$ cat src/rtl/mem_arbiter.sv
// Two-client round-robin arbiter serialising load/store (client 0) and fetch
// (client 1) onto one memory port with a single outstanding transaction.
//
//   state   | meaning
//   st_idle | nothing in flight; grant a pending or same-edge incoming request
//   st_wait | granted request issued to memory; waiting for mem_ack
module mem_arbiter #(
  parameter int addr_width = 32,
  parameter int data_width = 32
) (
  input  logic                  clk,
  input  logic                  rst,
  input  logic                  c0_rd_req,
  input  logic                  c0_wr_req,
  input  logic [addr_width-1:0] c0_addr,
  input  logic [data_width-1:0] c0_wr_data,
  output logic [data_width-1:0] c0_rd_data,
  output logic                  c0_busy,
  output logic                  c0_ack,
  input  logic                  c1_rd_req,
  input  logic                  c1_wr_req,
  input  logic [addr_width-1:0] c1_addr,
  input  logic [data_width-1:0] c1_wr_data,
  output logic [data_width-1:0] c1_rd_data,
  output logic                  c1_busy,
  output logic                  c1_ack,
  output logic                  mem_rd_req,
  output logic                  mem_wr_req,
  output logic [addr_width-1:0] mem_addr,
  output logic [data_width-1:0] mem_wr_data,
  input  logic [data_width-1:0] mem_rd_data,
  input  logic                  mem_busy,
  input  logic                  mem_ack
);

  typedef enum logic {st_idle, st_wait} state_t;

  state_t state_q, state_d;

  logic [1:0]                 req_rd, req_wr;
  logic [1:0][addr_width-1:0] req_addr;
  logic [1:0][data_width-1:0] req_wdata;

  logic [1:0]                 slot_vld_q, slot_vld_d;
  logic [1:0]                 slot_wr_q, slot_wr_d;
  logic [1:0][addr_width-1:0] slot_addr_q, slot_addr_d;
  logic [1:0][data_width-1:0] slot_wdata_q, slot_wdata_d;

  logic grant_q, grant_d;
  logic last_q, last_d;
  logic sel;

  logic                  mem_rd_req_q, mem_rd_req_d;
  logic                  mem_wr_req_q, mem_wr_req_d;
  logic [addr_width-1:0] mem_addr_q, mem_addr_d;
  logic [data_width-1:0] mem_wdata_q, mem_wdata_d;

  logic [1:0]                 ack_q, ack_d;
  logic [1:0][data_width-1:0] rd_data_q, rd_data_d;

  logic unused_mem_busy;

  assign unused_mem_busy = mem_busy;

  assign req_rd    = {c1_rd_req, c0_rd_req};
  assign req_wr    = {c1_wr_req, c0_wr_req};
  assign req_addr  = {c1_addr, c0_addr};
  assign req_wdata = {c1_wr_data, c0_wr_data};

  always_comb begin
    state_d      = state_q;
    slot_vld_d   = slot_vld_q;
    slot_wr_d    = slot_wr_q;
    slot_addr_d  = slot_addr_q;
    slot_wdata_d = slot_wdata_q;
    grant_d      = grant_q;
    last_d       = last_q;
    sel          = 1'b0;
    mem_rd_req_d = 1'b0;
    mem_wr_req_d = 1'b0;
    mem_addr_d   = mem_addr_q;
    mem_wdata_d  = mem_wdata_q;
    ack_d        = '0;
    rd_data_d    = '0;

    // A pulse from a client whose slot is occupied is a protocol violation and is dropped.
    for (int i = 0; i < 2; i++) begin
      if (!slot_vld_q[i] && (req_rd[i] || req_wr[i])) begin
        slot_vld_d[i]   = 1'b1;
        slot_wr_d[i]    = req_wr[i];
        slot_addr_d[i]  = req_addr[i];
        slot_wdata_d[i] = req_wdata[i];
      end
    end

    unique case (state_q)
      st_idle: begin
        if (slot_vld_d != 2'b00) begin
          sel          = (slot_vld_d == 2'b11) ? ~last_q : slot_vld_d[1];
          grant_d      = sel;
          last_d       = sel;
          mem_addr_d   = slot_addr_d[sel];
          mem_wdata_d  = slot_wdata_d[sel];
          mem_wr_req_d = slot_wr_d[sel];
          mem_rd_req_d = ~slot_wr_d[sel];
          state_d      = st_wait;
        end
      end
      st_wait: begin
        if (mem_ack) begin
          ack_d[grant_q] = 1'b1;
          if (!slot_wr_q[grant_q]) rd_data_d[grant_q] = mem_rd_data;
          slot_vld_d[grant_q] = 1'b0;
          state_d = st_idle;
        end
      end
      default: state_d = st_idle;
    endcase
  end

  always_ff @(posedge clk) begin
    if (rst) begin
      state_q      <= st_idle;
      slot_vld_q   <= '0;
      slot_wr_q    <= '0;
      slot_addr_q  <= '0;
      slot_wdata_q <= '0;
      grant_q      <= 1'b0;
      last_q       <= 1'b1;
      mem_rd_req_q <= 1'b0;
      mem_wr_req_q <= 1'b0;
      mem_addr_q   <= '0;
      mem_wdata_q  <= '0;
      ack_q        <= '0;
      rd_data_q    <= '0;
    end else begin
      state_q      <= state_d;
      slot_vld_q   <= slot_vld_d;
      slot_wr_q    <= slot_wr_d;
      slot_addr_q  <= slot_addr_d;
      slot_wdata_q <= slot_wdata_d;
      grant_q      <= grant_d;
      last_q       <= last_d;
      mem_rd_req_q <= mem_rd_req_d;
      mem_wr_req_q <= mem_wr_req_d;
      mem_addr_q   <= mem_addr_d;
      mem_wdata_q  <= mem_wdata_d;
      ack_q        <= ack_d;
      rd_data_q    <= rd_data_d;
    end
  end

  assign c0_busy     = slot_vld_q[0];
  assign c1_busy     = slot_vld_q[1];
  assign c0_ack      = ack_q[0];
  assign c1_ack      = ack_q[1];
  assign c0_rd_data  = rd_data_q[0];
  assign c1_rd_data  = rd_data_q[1];
  assign mem_rd_req  = mem_rd_req_q;
  assign mem_wr_req  = mem_wr_req_q;
  assign mem_addr    = mem_addr_q;
  assign mem_wr_data = mem_wdata_q;

endmodule

$ cat config.mk
export PLATFORM = ihp-sg13g2
export DESIGN_NAME = mem_arbiter
export DESIGN_NICKNAME = d
export VERILOG_FILES = /design/src/rtl/mem_arbiter.sv
export SDC_FILE = /design/constraint.sdc
export NUM_CORES = 1
export LEC_CHECK = 0
export ABC_AREA = 1
export BUFFER_PORTS_ARGS = -buffer_cell sg13g2_buf_2
export CORE_UTILIZATION = 40
export DETAILED_ROUTE_END_ITERATION = 8
export PLACE_DENSITY = 0.71
export SKIP_CTS_REPAIR_TIMING = 1
export SYNTH_ARGS = -nofsm -noshare
export SYNTH_HDL_FRONTEND = slang
export SYNTH_SLANG_ARGS = --single-unit
$ cat constraint.sdc
create_clock -name clk -period 1.4 [get_ports clk]
set_input_delay 0.14 -clock clk [delete_from_list [all_inputs] [get_ports clk]]
set_output_delay 0.14 -clock clk [all_outputs]
set_load 0.01 [all_outputs]
==> run_results.csv, run 1 <==
group,metric,value,unit
floorplanning,chipHeight,271,µm
timing,fin_skew,0.00942,ns
grt,grt_pass1_wl,74900,µm
final_layout,final_common_cell,"buf_2",
routing,routed.top_layer,"Metal4",
final_layout,fin_cells,2090,
routing,wl_per_cell,24.6,µm
cts,cts.sinks,267,
setup_path,setup.worst_path.end,"c1_rd_data[29]$_SDFF_PP0_",
outcome,status,"complete, no violations",
setup_path,worst-r2r-setup-slack,0.13,ns
cts,worstSkewPairLatency,0.31,ns
synth,ys_ff_latch,267,
routing,routed_wirelength,51500,µm
final_layout,drive_above_1_share,20.0,%
routing,via_per_inst,5.00,
floorplanning,nWellTaps,0,
grt,grt_max_degree,9,
floorplanning,pin_count,302,
cts,cts_tree,"built",
setup_path,required,1.54,ns
floorplanning,start_util,40.5,%
setup_path,worstSetupStartpoint,"state_q$_SDFF_PP0_",
timing,drv_fanout,0,
timing,fin_crit,1.27,ns
pwr,peakVddDrop,8.02,mV
cts,cts_inserted_buffers,43,
timing,fin_tns_setup,0,ns
routing,antenna_left,0,
timing,worst_pin_slew,0.215,ns
pwr,sw_frac_of_total,17.9,%
routing,wl_metal4,609,µm
placed_design,place_congestion,0.541,
job,maxCapViolations,0,
pwr,comb_power_share,9.8,%
final_layout,area_growth,34.2,%
setup_path,critPathLaunchType,"flip-flop",
timing,slew_headroom,91.4,%
final_layout,mostFrequentLayoutCells,"buf_2, dfrbpq_1, tiehi, nor2_1, nand2_1",
timing,setup_viol,0,
pwr,internal_power,0.0165,W
routing,drt_iter0_markers,459,
timing,drv_slew,0,
placed_design,placed_cells,2007,
placed_design,hpwl,40200,µm
routing,route.detailed.drc,0,
grt,grt-ovfl-total,0,
final_layout,antenna_cells,0,
pwr,seqPwrFrac,55.0,%
routing,wl_metal3,23400,µm
pwr,p_switching,0.00360,W
setup_path,worst-setup-path-type,"reg -> reg",
routing,vias,10400,
setup_path,cp-end-kind,"flip-flop",
floorplanning,fp.dieW,271,µm
cts,htreeDepth,3,
cts,cts-root-buf,"buf_8",
synth,ys.flop_type,"dfrbpq_1",
setup_path,rr_worst_depth,9,
cts,clockBufferDepth,3,
cts,path_clk_slew,0.03,ns
synth,yosys_warnings,1,
synth,synth.distinct_cells,26,
setup_path,worstReg2RegEnd,"c1_rd_data[29]$_SDFF_PP0_",
final_layout,fin_nets,2253,
timing,fin_crit_sh,90.7,%
setup_path,crit_fanout,7,
synth,synth.cell_area,22400,µm²
grt,antenna_found_initial,0,
pwr,p_per_area,670,nW/µm²
grt,grt_pass1_vias,10900,
floorplanning,die_area,73700,µm²
timing,hold_viol_final,0,
placed_design,io_buffers,300,
worst_hold_path,min_path_type,"in -> reg",
synth,syn_avg_cell_area,16.3,µm²
synth,synth_cells,1375,
pwr,pwr-share-clk,35.2,%
synth,yosysSeqAreaShare,58.5,%
setup_path,worstPathArrival,1.41,ns
timing,rsz0062_at_grt,"false",
final_layout,fillers,3057,
setup_path,r2r_start,"state_q$_SDFF_PP0_",
routing,dr.pass1.iters,4,
routing,wl_metal2,27500,µm
timing,fmax,788,MHz
floorplanning,rows,62,
grt,grt_usage,8.71,%
timing,fin_hold_ws,0.0318,ns
pwr,leakage,1760,nW
floorplanning,core,55200,µm²
-- state kept, by name (all words and copies together), names as in the netlist --
register and count:
slot_addr_q 64, slot_wdata_q 64, c0_rd_data 32, c1_rd_data 32, mem_addr 32, mem_wr_data 32, ack_q 2, slot_vld_q 2
slot_wr_q 2, grant_q 1, last_q 1, mem_rd_req 1, mem_wr_req 1, state_q 1
-- worst min-delay path by stage --
stage,from,depth (start not counted),end,slack (ns)
4_1_cts,mem_rd_data[28],3,c1_rd_data[28]$_SDFF_PP0_,-0.03
3_3_place_gp,mem_addr[17]$_SDFFE_PP0P_,2,mem_addr[17]$_SDFFE_PP0P_,0.29
2_1_floorplan,mem_rd_data[11],2,c0_rd_data[11]$_SDFF_PP0_,0.24
3_5_place_dp,mem_addr[11]$_SDFFE_PP0P_,2,mem_addr[11]$_SDFFE_PP0P_,0.30
5_1_grt,mem_rd_data[7],3,c0_rd_data[7]$_SDFF_PP0_,0.007
6_report,mem_rd_data[7],3,c1_rd_data[7]$_SDFF_PP0_,0.03
-- power by group through the flow --
stage	sequential, W	clock, W	combinational, W
after detailed placement	0.0111	0	0.00190
after global placement	0.0111	0	0.00188
after floorplan	0.0111	0	0.00113
final	0.0110	0.00706	0.00197
after CTS	0.0111	0.00710	0.00191
after global routing	0.0111	0.00741	0.00221
-- area by class of cell --
class                   count  area [µm²]  share of cell area [%]
flip-flops and latches    267       13100                    43.6
multi-input cells         857        7340                    24.5
inverters                 149         827                    2.76
repair buffers            500        4740                    15.8
clock buffers              50        2070                    6.91
tie cells                 267        1940                    6.46
-- worst max-delay path: stages (launching register included) --
cell and delay, ns:
dfrbpq_1 0.20, nand2_1 0.10, inv_2 0.06, nand2_1 0.10
nor2_1 0.10, a22oi_1 0.08, buf_4 0.10, buf_4 0.09
buf_2 0.11, nor3_1 0.17
-- kinds of logic after synthesis --
logic type | Yosys count | share of synthesized area (%)
AOI/OAI and AO/OA | 129 | 5.32
buffers and inverters | 250 | 8.63
muxes | 19 | 1.54
other | 1 | 0.0325
and+or+nand+nor | 709 | 26.0
DFF | 267 | 58.5
-- per-stage QoR --
step                setup slack (ns)  area [µm²]  power [W]  util [%]
floorplan                      0.380       24300     0.0123         -
global placement              0.0988       27400     0.0130      49.6
detailed placement            0.0631       27400     0.0130      49.6
CTS                           0.0524       29500     0.0201      53.3
global route                0.000887       30000     0.0207      54.3
finish                         0.131       30000     0.0201      54.3
-- Yosys cell counts (3+ instances only) --
library cell | count | area [µm²]
dfrbpq_1 | 267 | 13100
nor2_1 | 186 | 1350
nand2_1 | 182 | 1320
nor3_1 | 153 | 1390
inv_1 | 144 | 784
nor2b_1 | 91 | 826
a21oi_1 | 84 | 762
nand3_1 | 46 | 417
buf_1 | 44 | 319
o21ai_1 | 41 | 372
and2_1 | 40 | 363
buf_2 | 28 | 254
mux2_1 | 19 | 345
buf_4 | 17 | 247
buf_8 | 12 | 283
nor2_2 | 5 | 54.4
inv_2 | 3 | 21.8
nor3_2 | 3 | 49.0
-- routing by layer --
metal   vias to the layer above  track usage [%]
Metal1                     5700                -
Metal2                     4643             20.5
Metal3                      104             14.8
Metal4                        0                0
Metal5                        -                0
No activity file was read; power rests on OpenSTA's default activity.
==> run 2, diff against run 1 <==
- CAP_MARGIN: default -> 20
- RECOVER_POWER: default -> 100
==> run_results.csv, run 2 (same netlist as run 1, synthesis figures left out) <==
group,metric,value,unit
outcome,status,"complete, no violations",
timing,fin_skew,0.00820,ns
floorplanning,pin_count,302,
setup_path,critPathLaunchType,"flip-flop",
floorplanning,fp.dieW,271,µm
pwr,peakVddDrop,8.00,mV
final_layout,drive_above_1_share,12.9,%
routing,wl_per_cell,24.5,µm
timing,fin_tns_setup,0,ns
cts,cts.sinks,267,
final_layout,antenna_cells,0,
final_layout,top_regs,"slot_addr_q x64, slot_wdata_q x64",
timing,setup_viol,0,
routing,dr.pass1.iters,4,
pwr,leakage,1760,nW
routing,vias,10500,
timing,fin_hold_ws,0.0321,ns
cts,worstSkewPairLatency,0.31,ns
floorplanning,nWellTaps,0,
routing,drt_iter0_markers,417,
timing,drv_slew,0,
final_layout,area_growth,32.6,%
placed_design,io_buffers,300,
timing,fmax,747,MHz
floorplanning,die_area,73700,µm²
timing,fin_crit,1.34,ns
routing,route.detailed.drc,0,
setup_path,rr_worst_depth,9,
cts,cts_tree,"built",
grt,grt_pass1_wl,74900,µm
grt,antenna_found_initial,0,
floorplanning,rows,62,
setup_path,r2r_start,"state_q$_SDFF_PP0_",
setup_path,worstPathArrival,1.48,ns
setup_path,worst-setup-path-type,"reg -> reg",
setup_path,cp-end-kind,"flip-flop",
final_layout,utilization,53.7,%
setup_path,worstReg2RegEnd,"c1_rd_data[29]$_SDFF_PP0_",
floorplanning,core,55200,µm²
floorplanning,chipHeight,271,µm
timing,hold_viol_final,0,
setup_path,required,1.54,ns
job,maxCapViolations,0,
setup_path,crit_fanout,7,
placed_design,place_congestion,0.541,
routing,routed_wirelength,51300,µm
pwr,finalPower,0.0200,W
routing,via_per_inst,5.02,
placed_design,hpwl,40200,µm
final_layout,mostFrequentLayoutCells,"dfrbpq_1, tiehi, buf_1, buf_2, nor2_1",
timing,slew_headroom,89.4,%
pwr,p_per_area,674,nW/µm²
setup_path,setup.worst_path.end,"c1_rd_data[29]$_SDFF_PP0_",
setup_path,worstSetupStartpoint,"state_q$_SDFF_PP0_",
grt,grt-ovfl-total,0,
timing,fin_crit_sh,95.7,%
worst_hold_path,min_path_type,"in -> reg",
floorplanning,start_util,40.5,%
cts,cts_inserted_buffers,43,
cts,clockBufferDepth,3,
grt,grt_max_degree,9,
timing,worst_pin_slew,0.267,ns
cts,cts-root-buf,"buf_8",
grt,grt_pass1_vias,10900,
cts,path_clk_slew,0.03,ns
final_layout,fin_nets,2253,
routing,antenna_left,0,
grt,grt_usage,8.71,%
timing,drv_fanout,0,
cts,htreeDepth,3,
worst_hold_path,whs_path_depth,3,
setup_path,worst-r2r-setup-slack,0.06,ns
## run 2: power by group
part	switching [W]	internal, W
clock network	0.00234	0.00471
registers	0.000118	0.0109
logic	0.00112	0.000783
total	0.00357	0.0164
## run 2: critical path: stages, from the launching register on
cell      delay [ns]
dfrbpq_1        0.21
nand2_1         0.09
inv_1           0.08
nand2_1         0.10
nor2_1          0.10
a22oi_1         0.07
buf_1           0.13
buf_4           0.12
buf_2           0.11
nor3_1          0.17
## run 2: worst min path at each step
stage,startpoint,end
floorplan,mem_rd_data[11],c0_rd_data[11]$_SDFF_PP0_
global placement,mem_addr[17]$_SDFFE_PP0P_,mem_addr[17]$_SDFFE_PP0P_
detailed placement,mem_addr[11]$_SDFFE_PP0P_,mem_addr[11]$_SDFFE_PP0P_
CTS,mem_rd_data[28],c1_rd_data[28]$_SDFF_PP0_
global route,mem_rd_data[7],c0_rd_data[7]$_SDFF_PP0_
finish,mem_rd_data[7],c1_rd_data[7]$_SDFF_PP0_
## run 2: area by class of cell
type                       count  area (µm²)
sequential                   267       13100
multi-input combinational    857        7330
inverter                     149         824
clock buffer                  50        2070
fill                        3153       25600
timing repair buffer         500        4410
tie                          267        1940
## run 2: per-stage QoR
step	std cells	cell area, µm²	worst slack (ns)
after CTS	2057	29500	0.0524
after global routing	2090	29700	-0.0291
final	2090	29700	0.0607
after global placement	2007	27400	0.0988
after floorplan	1641	24300	0.380
after detailed placement	2007	27400	0.0631
## run 2: per-layer routing
metal | wire (µm) | vias to the layer above | GRT usage [%]
Metal2 | 27100 | 4650 | 20.5
Metal1 | - | 5698 | -
Metal3 | 23400 | 134 | 14.8
Metal5 | 0 | - | 0
Metal4 | 848 | 0 | 0
==> run 3, diff against run 2 <==
- ABC_CLOCK_PERIOD_IN_PS: default -> 1400
- MAX_ROUTING_LAYER: default -> Metal4
- SETUP_SLACK_MARGIN: default -> 0.1
==> run_results.csv, run 3 (same netlist as run 1, synthesis figures left out) <==
group,metric,value,unit
timing,fin_crit_sh,91.6,%
pwr,p_per_area,674,nW/µm²
floorplanning,rows,62,
cts,clockBufferDepth,3,
grt,grt_pass1_wl,75100,µm
timing,worst_pin_slew,0.208,ns
cts,htreeDepth,3,
floorplanning,die_area,73700,µm²
job,maxCapViolations,0,
setup_path,required,1.54,ns
floorplanning,pin_count,302,
floorplanning,core,55200,µm²
routing,via_per_inst,5.01,
final_layout,utilization,53.7,%
worst_hold_path,min_path_type,"in -> reg",
pwr,leakage,1760,nW
routing,routed_wirelength,51200,µm
routing,dr.pass1.iters,4,
setup_path,cp-end-kind,"flip-flop",
grt,grt_usage,12.0,%
final_layout,final_area,29700,µm²
cts,cts-root-buf,"buf_8",
floorplanning,nWellTaps,0,
cts,path_clk_slew,0.03,ns
grt,grt-ovfl-total,0,
floorplanning,fp.dieW,271,µm
setup_path,crit_fanout,7,
grt,grt_pass1_vias,11000,
timing,setup_viol,0,
cts,cts_tree,"built",
cts,worstSkewPairLatency,0.31,ns
setup_path,worstPathArrival,1.42,ns
grt,grt_max_degree,9,
grt,antenna_found_initial,0,
pwr,finalPower,0.0200,W
timing,fin_skew,0.0109,ns
placed_design,place_area,27400,µm²
routing,vias,10500,
floorplanning,start_util,40.5,%
timing,hold_viol_final,0,
final_layout,area_growth,32.8,%
routing,wl_per_cell,24.5,µm
setup_path,critPathLaunchType,"flip-flop",
timing,fmax,780,MHz
final_layout,top_regs,"slot_addr_q x64, slot_wdata_q x64",
floorplanning,chipHeight,271,µm
timing,slew_headroom,91.7,%
cts,cts.sinks,267,
final_layout,antenna_cells,0,
timing,rsz0062_at_grt,"true",
cts,cts_inserted_buffers,43,
routing,antenna_left,0,
final_layout,mostFrequentLayoutCells,"dfrbpq_1, tiehi, buf_1, buf_2, nor2_1",
final_layout,fin_nets,2254,
final_layout,drive_above_1_share,13.1,%
placed_design,io_buffers,300,
routing,route.detailed.drc,0,
routing,drt_iter0_markers,437,
final_layout,fillers,3149,
placed_design,hpwl,40200,µm
setup_path,worst-setup-path-type,"reg -> reg",
placed_design,place_congestion,0.677,
pwr,peakVddDrop,8.00,mV
timing,fin_crit,1.28,ns
timing,drv_fanout,0,
timing,fin_tns_setup,0,ns
outcome,status,"complete, no violations",
timing,drv_slew,0,
[run 3: layout make-up]
type / count / area [µm²] / area share [%]
Inverter: 149 / 824 / 2.78
Timing Repair Buffer: 501 / 4440 / 15.0
Multi-Input combinational cell: 857 / 7330 / 24.7
Tie cell: 267 / 1940 / 6.53
Clock buffer: 50 / 2070 / 6.98
Sequential cell: 267 / 13100 / 44.1
[run 3: through the flow]
stage               hold WS, ns  std cells  setup WS, ns
global route             0.0112       2091        0.0385
detailed placement        0.297       2007        0.0631
global placement          0.293       2007        0.0988
CTS                     -0.0278       2057        0.0524
finish                   0.0354       2091         0.117
floorplan                 0.239       1641         0.380
[run 3: worst paths after layout]
path,cells after the start,end,slack [ns],start
hold reg to reg,2,mem_addr[17]$_SDFFE_PP0P_,0.30,mem_addr[17]$_SDFFE_PP0P_
setup / recovery,9,c1_rd_data[29]$_SDFF_PP0_,0.12,state_q$_SDFF_PP0_
hold / removal,3,c1_rd_data[7]$_SDFF_PP0_,0.04,mem_rd_data[7]
setup reg to reg,9,c1_rd_data[29]$_SDFF_PP0_,0.12,state_q$_SDFF_PP0_
[run 3: worst max-delay path, stage by stage (launching register included)]
cell,delay [ns]
dfrbpq_1,0.20
nand2_1,0.08
inv_1,0.08
nand2_1,0.10
nor2_1,0.10
a22oi_1,0.08
buf_4,0.10
buf_4,0.09
buf_2,0.11
nor3_1,0.17
[run 3: metal layers]
| layer | up-vias | wire length (µm) | track usage, % |
|---|---|---|---|
| Metal5 | - | 0 | - |
| Metal2 | 4662 | 27000 | 20.5 |
| Metal4 | 0 | 843 | 0 |
| Metal3 | 123 | 23300 | 14.8 |
| Metal1 | 5700 | - | - |
[run 3: power by group]
part / total [W] / internal [W] / switching [W]
logic: 0.00191 / 0.000789 / 0.00112
registers: 0.0110 / 0.0109 / 0.000118
clock network: 0.00706 / 0.00471 / 0.00235
total: 0.0200 / 0.0164 / 0.00359
